==> config.mk <==
export PLATFORM = asap7
export DESIGN_NAME = uart_fifo
export DESIGN_NICKNAME = d
export VERILOG_FILES = /design/src/rtl/uart_pkg.sv /design/src/rtl/uart_fifo_mem.sv /design/src/rtl/uart_fifo.sv
export SDC_FILE = /design/constraint.sdc
export NUM_CORES = 1
export LEC_CHECK = 0
export ABC_AREA = 1
export BUFFER_PORTS_ARGS = -buffer_cell BUFx4_ASAP7_75t_R
export CORE_MARGIN = 2.5
export CORE_UTILIZATION = 62
export CORNER = TC
export DETAILED_ROUTE_END_ITERATION = 10
export GPL_TIMING_DRIVEN = 0
export PLACE_DENSITY = 0.82
export SLEW_MARGIN = 20
export SYNTH_ARGS = -nofsm -noshare
export SYNTH_HDL_FRONTEND = slang
export SYNTH_SLANG_ARGS = --single-unit
export TNS_END_PERCENT = 10
==> constraint.sdc <==
# times in ps, capacitances in fF
create_clock -name clk -period 400 [get_ports clk]
set_input_delay 60 -clock clk [delete_from_list [all_inputs] [get_ports clk]]
set_output_delay 60 -clock clk [all_outputs]
set_load 5 [all_outputs]
==> src/rtl/uart_pkg.sv <==
// Shared defaults and sizing helpers for the UART holding FIFOs.
package uart_pkg;

    localparam int UART_DATA_WIDTH      = 8;
    localparam int UART_FIFO_ADDR_WIDTH = 4;
    localparam int UART_FIFO_DEPTH      = 2**UART_FIFO_ADDR_WIDTH;

    function automatic int fifo_depth(input int addr_width);
        return 2**addr_width;
    endfunction

    // Pointers and the occupancy count carry one extra bit so full and empty differ.
    function automatic int cnt_width(input int addr_width);
        return addr_width + 1;
    endfunction

endpackage

==> src/rtl/uart_fifo_mem.sv <==
// Register-array store: written on the clock edge, read asynchronously.
module uart_fifo_mem
    import uart_pkg::*;
#(
    parameter int DATA_WIDTH = UART_DATA_WIDTH,
    parameter int ADDR_WIDTH = UART_FIFO_ADDR_WIDTH
) (
    input  logic                  clk,
    input  logic                  we,
    input  logic [ADDR_WIDTH-1:0] waddr,
    input  logic [DATA_WIDTH-1:0] wdata,
    input  logic [ADDR_WIDTH-1:0] raddr,
    output logic [DATA_WIDTH-1:0] rdata
);

    logic [DATA_WIDTH-1:0] mem [0:(2**ADDR_WIDTH)-1];

    always_ff @(posedge clk) begin
        if (we) begin
            mem[waddr] <= wdata;
        end
    end

    assign rdata = mem[raddr];

endmodule

==> src/rtl/uart_fifo.sv <==
// First-word-fall-through holding FIFO with status thresholds, sticky error flags and flush.
module uart_fifo
    import uart_pkg::*;
#(
    parameter int DATA_WIDTH = UART_DATA_WIDTH,
    parameter int ADDR_WIDTH = UART_FIFO_ADDR_WIDTH,
    parameter int AF_LEVEL   = 2**ADDR_WIDTH - 2,
    parameter int AE_LEVEL   = 2
) (
    input  logic                  clk,
    input  logic                  reset_n,
    input  logic                  clr,
    input  logic                  wr_en,
    input  logic [DATA_WIDTH-1:0] wr_data,
    input  logic                  rd_en,
    output logic [DATA_WIDTH-1:0] rd_data,
    output logic                  full,
    output logic                  empty,
    output logic                  almost_full,
    output logic                  almost_empty,
    output logic [ADDR_WIDTH:0]   count,
    output logic                  overflow,
    output logic                  underflow
);

    localparam int             CW        = cnt_width(ADDR_WIDTH);
    localparam int             DEPTH     = fifo_depth(ADDR_WIDTH);
    localparam logic [CW-1:0]  DEPTH_CNT = CW'(DEPTH);
    localparam logic [CW-1:0]  ONE       = CW'(1);

    logic [CW-1:0] wr_ptr, rd_ptr;
    logic [CW-1:0] wr_ptr_next, rd_ptr_next, count_next;
    logic          ovf_next, unf_next;
    logic          wr_acc, rd_acc;
    logic [31:0]   count_ext;

    // Handshake: wr_en/rd_en are requests sampled at the rising edge. A read is
    // accepted when the FIFO holds data; a write is accepted when there is room
    // or a read frees a slot in the same edge. Rejected requests only set the
    // sticky error flags. clr overrides both requests.
    assign rd_acc = rd_en & ~empty;
    assign wr_acc = wr_en & (~full | rd_acc);

    always_comb begin
        wr_ptr_next = wr_ptr;
        rd_ptr_next = rd_ptr;
        count_next  = count;
        ovf_next    = overflow;
        unf_next    = underflow;
        if (clr) begin
            wr_ptr_next = '0;
            rd_ptr_next = '0;
            count_next  = '0;
            ovf_next    = 1'b0;
            unf_next    = 1'b0;
        end else begin
            if (wr_acc) begin
                wr_ptr_next = wr_ptr + ONE;
            end
            if (rd_acc) begin
                rd_ptr_next = rd_ptr + ONE;
            end
            case ({wr_acc, rd_acc})
                2'b10:   count_next = count + ONE;
                2'b01:   count_next = count - ONE;
                default: count_next = count;
            endcase
            if (wr_en & full & ~rd_acc) begin
                ovf_next = 1'b1;
            end
            if (rd_en & empty) begin
                unf_next = 1'b1;
            end
        end
    end

    // Thresholds compare in 32 bits so any ADDR_WIDTH elaborates cleanly.
    assign count_ext = 32'(count_next);

    always_ff @(posedge clk or negedge reset_n) begin
        if (!reset_n) begin
            wr_ptr       <= '0;
            rd_ptr       <= '0;
            count        <= '0;
            empty        <= 1'b1;
            full         <= 1'b0;
            almost_empty <= 1'b1;
            almost_full  <= (AF_LEVEL == 0);
            overflow     <= 1'b0;
            underflow    <= 1'b0;
        end else begin
            wr_ptr       <= wr_ptr_next;
            rd_ptr       <= rd_ptr_next;
            count        <= count_next;
            empty        <= (count_next == '0);
            full         <= (count_next == DEPTH_CNT);
            almost_empty <= (count_ext <= 32'(AE_LEVEL));
            almost_full  <= (count_ext >= 32'(AF_LEVEL));
            overflow     <= ovf_next;
            underflow    <= unf_next;
        end
    end

    uart_fifo_mem #(
        .DATA_WIDTH(DATA_WIDTH),
        .ADDR_WIDTH(ADDR_WIDTH)
    ) u_mem (
        .clk   (clk),
        .we    (wr_acc & ~clr),
        .waddr (wr_ptr[ADDR_WIDTH-1:0]),
        .wdata (wr_data),
        .raddr (rd_ptr[ADDR_WIDTH-1:0]),
        .rdata (rd_data)
    );

endmodule

==> impl_metrics.env, run 1 <==
export IMPL_status="finished with violations"
export IMPL_violations="setup timing"
export IMPL_coreArea_sq_um=159
export IMPL_cts_clk_slew_worst_paths_ps=15
export IMPL_fin_crit_sh_pct=106
export IMPL_die_area_sq_um=319
export IMPL_cts_sinks=147
export IMPL_drt_first_iter_violations=209
export IMPL_grt_pass1_wl_um=3580
export IMPL_root_buffer="BUFx4"
export IMPL_synth_top_area_share_pct=36.4
export IMPL_die_w_um=17.9
export IMPL_fmax_ghz=2.36
export IMPL_cts_htree_levels=4
export IMPL_mostFrequentLayoutCells="AO21x1, NOR2x1, DFFHQNx1, NAND2x1, INVx1"
export IMPL_p_leak_nw=109
export IMPL_gp_congestion=0.576
export IMPL_crit_type="register to output pin"
export IMPL_route_detailed_drc=0
export IMPL_ys_async_sr_fraction_pct=12.9
export IMPL_grt_ovfl_total=0
export IMPL_rsz0062_at_grt="yes"
export IMPL_vias=7337
export IMPL_rows=46
export IMPL_synth_seq_cells=147
export IMPL_initial_core_util_pct=64.6
export IMPL_worst_slew_pin_slew_ps=100
export IMPL_synth_area_leaders="DFFHQNx1, AO21x1, NOR2x1"
export IMPL_layoutNonFillerInstCount=961
export IMPL_via_per_inst=7.63
export IMPL_clk_latency_ps=83
export IMPL_fin_nets=872
export IMPL_cp_start_kind="register"
export IMPL_netlist_instances=776
export IMPL_cts_buffers=17
export IMPL_cp_arrival_ps=363
export IMPL_detail_route_first_pass_iterations=4
export IMPL_crit_path_max_fanout=10
export IMPL_io_buffers=29
export IMPL_routedWlPerCell_um=2.43
export IMPL_p_per_area_mw_per_mm2=11900
export IMPL_slew_headroom_pct=68.7
export IMPL_netlist_area_sq_um=103
export IMPL_synthFlopType="DFFHQNx1"
export IMPL_dp_cells=915
export IMPL_area_delta_synth_final_pct=13.6
export IMPL_hold_viol=0
export IMPL_wl_um=2330
export IMPL_syn_avg_cell_area_sq_um=0.132
export IMPL_synth_seq_area_share_pct=43.4
export IMPL_grt_max_degree=18
export IMPL_cap_violations=0
export IMPL_drv_slew=0
export IMPL_grt_pass1_vias=6693
export IMPL_setup_viol=8
export IMPL_final_common_cell="AO21x1"
export IMPL_crit_required_ps=340
export IMPL_drive_gt1_share_pct=21.7
export IMPL_period_minus_slack_ps=423
export IMPL_cts_tree="built"
export IMPL_die_h_um=17.9
export IMPL_finalWorstSetupSlack_ps=-23.4
export IMPL_synth_warning_count=1
export IMPL_hp_class="primary input to register"
export IMPL_ir_drop_uv=3990
export IMPL_antennaDiodeCount=0
export IMPL_synth_cell_types=32
export IMPL_grt_util_all_layers_pct=8.76
export IMPL_crit_path_end_kind="output pin"
export IMPL_ios=32
export IMPL_clk_path_buf_depth=2
export IMPL_ant_nets=0
export IMPL_fin_skew_ps=4.74
export IMPL_yosysTopAreaCell="DFFHQNx1"
export IMPL_dp_hpwl_um=1650
export IMPL_p_total_mw=1.39
[critical path: stages, from the launching register on]
cell         delay, ps
DFFASRHQNx1         73
INVx2               28
BUFx4f              28
BUFx4f              27
AO21x1              27
OA21x2              24
AND3x1              27
OAI21x1             11
BUFx4               32
[synthesized netlist by cell type (2+ instances only)]
cell type,number
NOR3x1,4
BUFx2,30
DFFASRHQNx1,19
AND2x2,2
INVx1,47
OR3x1,10
AO21x1,196
OA22x2,14
AOI21x1,16
AND3x1,12
NAND2x2,2
OR3x2,3
AO21x2,2
DFFHQNx1,128
OA211x2,2
NOR2x2,16
NOR2x1,145
BUFx6f,15
OAI21x1,18
NAND2x1,46
OA21x2,14
NAND3x1,8
AO32x1,15
INVx2,4
[per-layer routing]
metal / track usage (%) / wire length [um] / part of all wire [%] / vias up
M7: 0 / 0 / 0 / -
M6: 0 / 0 / 0 / 0
M5: 2.03 / 62 / 2.7 / 0
M4: 2.36 / 312 / 13 / 56
M3: 17.7 / 1140 / 49 / 575
M2: 20.2 / 820 / 35 / 3964
M1: - / - / - / 2742
[cell families (layout without fill, tap and decap cells)]
logic type	after synthesis	in the layout	share of synthesized area [%]
DFF	147	147	43.4
xor gates and xnor gates	1	1	0.156
AOI/OAI and AO/OA	278	278	26.3
and+or+nand+nor	249	249	23.2
adders and majority gates	1	1	0.199
other	1	19	0.0426
buffers and inverters	99	174	6.76
[final timing paths]
path	startpoint	endpoint	slack, ps	cells after the start
worst max-delay path	rd_ptr[0]	rd_data[1]	-23	8
worst max register to register	empty	almost_empty	23	10
max in group asynchronous	reset_n	wr_ptr[2]	313	5
worst min-delay path	wr_data[1]	u_mem.mem[10][1]	13	2
worst min register to register	u_mem.mem[2][5]	u_mem.mem[2][5]	71	2
min in group asynchronous	reset_n	almost_empty	19	4
[stage by stage]
| step | hold WS, ps | setup TNS, ps | setup WS (ps) | util [%] | instance area [sq um] |
|---|---|---|---|---|---|
| after detailed placement | 69.4 | 0 | 5.90 | 68.6 | 109 |
| final | 13.0 | -130 | -23.4 | 73.3 | 117 |
| after global routing | 9.10 | -218 | -31.4 | 73.3 | 117 |
| after global placement | 68.9 | 0 | 4.72 | 68.6 | 109 |
| after floorplan | 33.3 | 0 | 52.5 | - | 103 |
| after CTS | 1.67 | -169 | -26.3 | 73.1 | 116 |
[final cells by class]
class,instances,area [sq um]
multi-input combinational,529,51.2
sequential,147,44.5
fill,816,42.4
buffer,47,5.35
timing repair buffer,45,4.64
clock buffer,27,4.62
tap,92,2.68
inverter,52,2.43
tie,19,0.831
clock inverter,3,0.219
[registers in the layout, indices dropped and copies added, names as in the netlist]
register and flops:
overflow 1, empty 1, almost_empty 1, count 5, full 1, rd_ptr 4, almost_full 1, wr_ptr 4
u_mem.mem 128, underflow 1
[what timing repair did]
item,4_1_cts,5_1_grt
cloned,3,0
setup buffers,6,2
pin swaps,5,2
endpoints found under the setup margin,8,8
hold endpoints to repair,20,1
gates resized for setup,50,5
hold buffers,4,1
[power by group]
part | switching, mW | internal [mW] | total, mW
Combinational | 0.229 | 0.201 | 0.430
Sequential | 0.0474 | 0.522 | 0.569
Clock | 0.160 | 0.232 | 0.391
Power figures use the tool's default switching activity.
==> run 2: changes to the inputs <==
--- a/config.mk
+++ b/config.mk
@@ -16,5 +16,7 @@
 export SLEW_MARGIN = 20
 export SYNTH_ARGS = -nofsm -noshare
 export SYNTH_HDL_FRONTEND = slang
+export SYNTH_HIERARCHICAL = 1
+export SYNTH_MINIMUM_KEEP_SIZE = 0
 export SYNTH_SLANG_ARGS = --single-unit
 export TNS_END_PERCENT = 10
==> run 2 against run 1 <==
  * The flow still finishes with violations (setup timing)
  * Sequential power decreased by 3%
  * Area after synthesis rose by 10%
  * Die area up 7.4%
  * Routed wire length increased by 6.2%
  * First-iteration DRC count is 47% lower
  * Critical path type unchanged
  * Highest routed layer unchanged
==> impl_metrics.env, run 2 <==
export IMPL_drt_first_iter_violations=110
export IMPL_synth_warning_count=33
export IMPL_cp_start_kind="register"
export IMPL_drv_slew=0
export IMPL_cts_tree="built"
export IMPL_ios=32
export IMPL_worst_slew_pin_slew_ps=79.7
export IMPL_grt_pass1_vias=7193
export IMPL_fin_crit_sh_pct=102
export IMPL_routedWlPerCell_um=2.43
export IMPL_die_h_um=18.5
export IMPL_fin_nets=924
export IMPL_ys_async_sr_fraction_pct=12.9
export IMPL_io_buffers=30
export IMPL_final_common_cell="NAND2x1"
export IMPL_comb_power_share_pct=32.1
export IMPL_rsz0062_at_grt="yes"
export IMPL_via_per_inst=7.45
export IMPL_mostFrequentLayoutCells="NAND2x1, DFFHQNx1, OA21x2, AOI21x1, OAI21x1"
export IMPL_synth_comb_area_leader="compound AO/OA/AOI/OAI gates"
export IMPL_vias=7604
export IMPL_yosysMostFrequentCell="NAND2x1"
export IMPL_power_share_switching_pct=32.9
export IMPL_hold_viol=0
export IMPL_coreArea_sq_um=178
export IMPL_drive_gt1_share_pct=33.6
export IMPL_grt_pass1_wl_um=3870
export IMPL_ir_drop_uv=4240
export IMPL_power_frac_seq_pct=37.8
export IMPL_gp_congestion=0.613
export IMPL_clockPowerShare_pct=30.1
export IMPL_cp_arrival_ps=350
export IMPL_route_detailed_drc=0
export IMPL_crit_path_max_fanout=10
export IMPL_p_leak_nw=126
export IMPL_synth_area_leaders="DFFHQNx1, NAND2x1, OA21x2"
export IMPL_synthSimpleGateAreaFrac_pct=24.9
export IMPL_cts_buffers=17
export IMPL_status="finished with violations"
export IMPL_cts_sinks=147
export IMPL_syn_avg_cell_area_sq_um=0.136
export IMPL_synth_xor_area_share_pct=0.296
export IMPL_synth_seq_cells=147
export IMPL_crit_path_end_kind="output pin"
export IMPL_fin_area_sq_um=127
export IMPL_root_buffer="BUFx4"
export IMPL_fmax_ghz=2.44
export IMPL_synth_compound_area_share_pct=28.4
export IMPL_finalSetupTns_ps=-34.1
export IMPL_synthFlopType="DFFHQNx1"
export IMPL_area_delta_synth_final_pct=12.6
export IMPL_cpLargestDelayFamily="buffers and inverters"
export IMPL_p_per_area_mw_per_mm2=11400
export IMPL_slew_headroom_pct=75.1
export IMPL_largest_reg_flops=128
export IMPL_clk_path_buf_depth=2
export IMPL_synth_top_area_share_pct=33.0
export IMPL_regMostFlops="u_mem/mem"
export IMPL_grt_util_all_layers_pct=8.85
export IMPL_fin_util_pct=71.6
export IMPL_violations="setup timing"
export IMPL_hp_class="primary input to register"
export IMPL_p_int_uw=974
export IMPL_cts_htree_levels=4
export IMPL_p_total_mw=1.45
export IMPL_power_switching_uw=478
export IMPL_critical_path_max_stage_delay_ps=65
export IMPL_die_w_um=18.5
export IMPL_grt_max_degree=18
export IMPL_dpl_instance_area_sq_um=120
export IMPL_crit_type="register to output pin"
export IMPL_antennaDiodeCount=0
export IMPL_grt_ovfl_total=0
export IMPL_cap_violations=0
export IMPL_die_area_sq_um=343
export IMPL_setup_viol=6
export IMPL_path_cells="INVx2, INVx2, BUFx6f, BUFx3, AND2x2, OAI21x1, NAND2x1, NAND2x1, BUFx4"
export IMPL_finalWorstSetupSlack_ps=-9.59
export IMPL_period_minus_slack_ps=410
export IMPL_slowest_stage="DFFASRHQNx1"
export IMPL_synth_cell_types=37
export IMPL_clk_latency_ps=83
export IMPL_netlist_instances=834
export IMPL_detail_route_first_pass_iterations=4
export IMPL_top_regs="u_mem/mem: 128 flops, count: 5 flops"
export IMPL_synth_commonest_cells="NAND2x1, DFFHQNx1, OA21x2"
export IMPL_synthAdderAreaFrac_pct=0.180
export IMPL_netlist_area_sq_um=113
export IMPL_crit_required_ps=340
export IMPL_synth_seq_area_share_pct=39.3
export IMPL_cts_clk_slew_worst_paths_ps=15
export IMPL_fill_cells=875
export IMPL_dp_hpwl_um=1780
export IMPL_ant_nets=0
export IMPL_fin_skew_ps=5.40
export IMPL_path_buf_inv=5
export IMPL_wl_um=2480
export IMPL_yosysTopAreaCell="DFFHQNx1"
export IMPL_rows=49
export IMPL_initial_core_util_pct=63.6
[run 2: changes by cell type in the layout (fill, tap and decap cells not counted), moves of 8 or more]
cell and change:
BUFx6f -9, NAND2x2 +16, OAI21x1 +25, NOR2x2 -12, AND2x2 +17, NAND2x1 +138, AO32x1 -13, OA21x2 +108
AO21x1 -165, INVx1 -10, OR3x1 -8, OA22x2 -14, AOI21x1 +82, NOR2x1 -119
[run 2: worst paths after layout]
path	from	endpoint	slack [ps]	cells past startpoint
setup / recovery	rd_ptr[0]	rd_data[3]	-10	9
hold / removal	wr_data[3]	u_mem/mem[3][3]	13	2
setup reg to reg	empty	u_mem/mem[15][4]	22	7
hold reg to reg	u_mem/mem[2][2]	u_mem/mem[2][2]	66	2
max in group asynchronous	reset_n	full	310	5
min in group asynchronous	reset_n	almost_empty	20	4
[run 2: worst reg2reg max path: stages (launching register included)]
cell and delay, ps:
DFFASRHQNx1 79, NAND2x2 52, AO21x1 43, NOR2x1 38, AND3x4 46, NAND2x1 46
BUFx6f 37, OA21x2 24
[run 2: per-layer routing]
metal  routed length [um]  GRT usage (%)  vias to the layer above
M2                    918           19.9                     4227
M3                   1240           18.2                      454
M6                      0              0                        0
M4                    255           2.65                       47
M1                      -              -                     2876
M7                      0              0                        -
M5                     67           2.05                        0
[run 2: through the flow]
stage / hold WS [ps] / cells / setup WS [ps]
6_report: 13.3 / 1021 / -9.59
5_1_grt: 8.85 / 1021 / -25.0
4_1_cts: 2.11 / 1020 / -9.38
3_5_place_dp: 64.9 / 980 / 22.4
3_3_place_gp: 64.8 / 980 / 27.5
2_1_floorplan: 33.3 / 852 / 57.2
[run 2: kinds of logic after synthesis]
logic type	count (synthesis)
flip-flops	147
adder cells (fa/ha/maj)	1
other	1
AND/OR/NAND/NOR	286
AO/OA/AOI/OAI	298
buffers and inverters	99
XOR/XNOR	2
[run 2: layout make-up]
class	count	area (sq um)	area share [%]
Buffer	50	6.24	4.90
Clock buffer	27	5.18	4.06
Clock inverter	5	0.365	0.286
Inverter	48	2.41	1.89
Multi-Input combinational cell	587	60.8	47.8
Sequential cell	147	44.5	35.0
Tap cell	98	2.86	2.24
Tie cell	19	0.831	0.652
Timing Repair Buffer	40	4.14	3.25
[run 2: power groups by stage]
stage               registers [mW]  logic, mW  clock network (mW)
CTS                          0.550      0.464               0.437
global route                 0.552      0.484               0.452
finish                       0.550      0.466               0.437
floorplan                    0.557      0.358                   0
global placement             0.561      0.434                   0
detailed placement           0.562      0.440                   0
[run 2: what timing repair did]
item                       CTS  global route
pin swaps                    8             2
setup buffers                4             0
hold endpoints to repair    21             2
gates cloned                 1             0
setup endpoints to repair    8             8
resized for setup           37             0
hold buffers                 4             1
==> run 3: changes to the inputs <==
--- a/config.mk
+++ b/config.mk
@@ -7,12 +7,16 @@
 export LEC_CHECK = 0
 export ABC_AREA = 1
 export BUFFER_PORTS_ARGS = -buffer_cell BUFx4_ASAP7_75t_R
+export CELL_PAD_IN_SITES_DETAIL_PLACEMENT = 2
+export CELL_PAD_IN_SITES_GLOBAL_PLACEMENT = 2
+export CORE_ASPECT_RATIO = 1.1
 export CORE_MARGIN = 2.5
-export CORE_UTILIZATION = 62
+export CORE_UTILIZATION = 42
 export CORNER = TC
 export DETAILED_ROUTE_END_ITERATION = 10
 export GPL_TIMING_DRIVEN = 0
-export PLACE_DENSITY = 0.82
+export PLACE_DENSITY_LB_ADDON = 0.1
+export RECOVER_POWER = 50
 export SLEW_MARGIN = 20
 export SYNTH_ARGS = -nofsm -noshare
 export SYNTH_HDL_FRONTEND = slang
==> run 3 against run 2 <==
  * The run still ends with setup timing unresolved
  * Flip-flop and latch count unchanged
  * Sequential share of layout area decreased by 0.34 points
  * Clock power increased by 18%
  * Clock-buffer cell count decreased by 1
  * Sequential power about the same
  * Total power increased by 5.6%
  * Hold slack got worse by 0.52 ps
  * Critical endpoint is now rd_data[2]
  * Largest power group unchanged
==> impl_metrics.env, run 3 (synthesis gave the netlist of run 2 again) <==
export IMPL_status="finished with violations"
export IMPL_violations="setup timing"
export IMPL_final_common_cell="NAND2x1"
export IMPL_power_switching_uw=496
export IMPL_wl_m2_um=1170
export IMPL_via_per_inst=7.24
export IMPL_clockPowerShare_pct=33.6
export IMPL_drive_gt1_share_pct=32.7
export IMPL_worst_slew_pin_slew_ps=81.8
export IMPL_fill_cells=1664
export IMPL_timing_rr_end="u_mem/mem[7][6]"
export IMPL_slew_headroom_pct=74.4
export IMPL_power_share_switching_pct=32.4
export IMPL_p_leak_nw=127
export IMPL_detail_route_first_pass_iterations=4
export IMPL_p_int_mw=1.04
export IMPL_cts_buffers=17
export IMPL_path_cells="INVx2, INVx2, BUFx6f, BUFx12f, AOI21x1, OAI21x1, AOI21x1, NAND2x1, NAND2x1, BUFx6f"
export IMPL_crit_type="register to output pin"
export IMPL_cts_clk_slew_worst_paths_ps=16
export IMPL_r2r_start="empty"
export IMPL_multi_input_area_sq_um=60.3
export IMPL_grt_ovfl_total=0
export IMPL_holdPathStages=3
export IMPL_die_area_sq_um=459
export IMPL_hp_class="primary input to register"
export IMPL_largest_reg_flops=128
export IMPL_clk_path_buf_depth=2
export IMPL_p_total_mw=1.53
export IMPL_cts_tree="built"
export IMPL_vias=7600
export IMPL_m3WireLength_um=1580
export IMPL_fin_crit_sh_pct=103
export IMPL_cp_depth=10
export IMPL_ir_drop_uv=3820
export IMPL_area_delta_synth_final_pct=13.7
export IMPL_p_per_area_mw_per_mm2=11900
export IMPL_hold_viol=0
export IMPL_reg2reg_depth=8
export IMPL_clk_latency_ps=85
export IMPL_wl_m4_um=154
export IMPL_reg2reg_setup_slack_ps=4
export IMPL_fmax_ghz=2.42
export IMPL_mostFrequentLayoutCells="NAND2x1, DFFHQNx1, OA21x2, AOI21x1, OAI21x1"
export IMPL_finalWorstSetupSlack_ps=-12.8
export IMPL_die_h_um=22.2
export IMPL_grt_util_all_layers_pct=7.91
export IMPL_routedWlPerCell_um=2.82
export IMPL_coreArea_sq_um=265
export IMPL_holdPathEnd="count[1]"
export IMPL_gp_congestion=0.564
export IMPL_ant_nets=0
export IMPL_cp_arrival_ps=353
export IMPL_seqCellArea_sq_um=44.5
export IMPL_antennaDiodeCount=0
export IMPL_cp_start_kind="register"
export IMPL_fin_skew_ps=5.37
export IMPL_fin_nets=926
export IMPL_top_regs="u_mem/mem: 128 flops, count: 5 flops"
export IMPL_critical_path_max_stage_delay_ps=66
export IMPL_dp_hpwl_um=2170
export IMPL_crit_path_max_fanout=10
export IMPL_crit_path_end_kind="output pin"
export IMPL_grt_max_degree=18
export IMPL_rows=63
export IMPL_grt_pass1_wl_um=4480
export IMPL_period_minus_slack_ps=413
export IMPL_holdWs_ps=12.8
export IMPL_die_w_um=20.7
export IMPL_wl_um=2960
export IMPL_setup_viol=8
export IMPL_drv_slew=0
export IMPL_path_buf_inv=5
export IMPL_hp_start="clr"
export IMPL_ios=32
export IMPL_regMostFlops="u_mem/mem"
export IMPL_io_buffers=30
export IMPL_cts_sinks=147
export IMPL_initial_core_util_pct=42.6
export IMPL_slowest_stage="DFFASRHQNx1"
export IMPL_drt_first_iter_violations=106
export IMPL_cpLargestDelayFamily="buffers and inverters"
export IMPL_finalSetupTns_ps=-76.9
export IMPL_power_frac_seq_pct=35.8
export IMPL_cap_violations=0
export IMPL_cts_htree_levels=4
export IMPL_root_buffer="BUFx4"
export IMPL_comb_power_share_pct=30.6
export IMPL_crit_required_ps=340
export IMPL_route_detailed_drc=0
export IMPL_grt_pass1_vias=7466
export IMPL_rsz0062_at_grt="yes"
-- run 3: changes by cell type in the layout (fill, tap and decap cells not counted), sizes merged --
cell	change
BUF	+1
-- run 3: final cells by class --
class                      instances  share of cell area, %
multi-input combinational        587                   46.9
clock buffer                      26                   4.75
tie                               19                  0.646
sequential                       147                   34.6
tap                              126                   2.86
buffer                            50                   4.73
clock inverter                     5                  0.374
timing repair buffer              42                   3.30
inverter                          48                   1.84
-- run 3: what timing repair did --
action                                 4_1_cts  5_1_grt
endpoints found under the hold margin       21        0
resized for setup                           34        1
setup endpoints to repair                    8        8
hold buffers                                 5        0
setup buffers                                7        0
pin swaps                                    7        2
-- run 3: metal layers --
metal	part of all wire [%]	up-vias	GRT usage, %
M7	0	-	0
M6	0	0	0
M5	1.7	0	1.49
M4	5.2	39	1.92
M3	53	255	17.7
M2	40	4426	16.8
M1	-	2880	-
-- run 3: worst max path at each step --
stage | from | endpoint | slack (ps)
after floorplan | empty | u_mem/mem[15][0] | 57
after global placement | empty | u_mem/mem[15][4] | 20
after detailed placement | empty | u_mem/mem[15][7] | 16
after CTS | rd_ptr[0] | rd_data[3] | -15
after global routing | rd_ptr[0] | rd_data[6] | -26
final | rd_ptr[0] | rd_data[2] | -13
-- run 3: power by group through the flow --
stage	registers, mW	logic, mW	clock network (mW)
6_report	0.549	0.469	0.516
5_1_grt	0.552	0.489	0.534
4_1_cts	0.550	0.474	0.519
3_5_place_dp	0.563	0.450	0
3_3_place_gp	0.561	0.443	0
2_1_floorplan	0.557	0.358	0
-- run 3: metrics by stage --
stage          setup WS (ps)  std cells  util (%)  area, sq um
5_1_grt                -25.7       1050      48.5          129
6_report               -12.8       1050      48.5          129
3_5_place_dp            15.9       1008      45.5          121
2_1_floorplan           57.2        852         -          114
3_3_place_gp            19.6       1008      45.5          121
4_1_cts                -15.0       1050      48.7          129
-- run 3: tightest hold or removal path: cells and delay by family --
family / cells / cell delay, ps
AOI/OAI and AO/OA: 1 / 12
buffers and inverters: 2 / 40
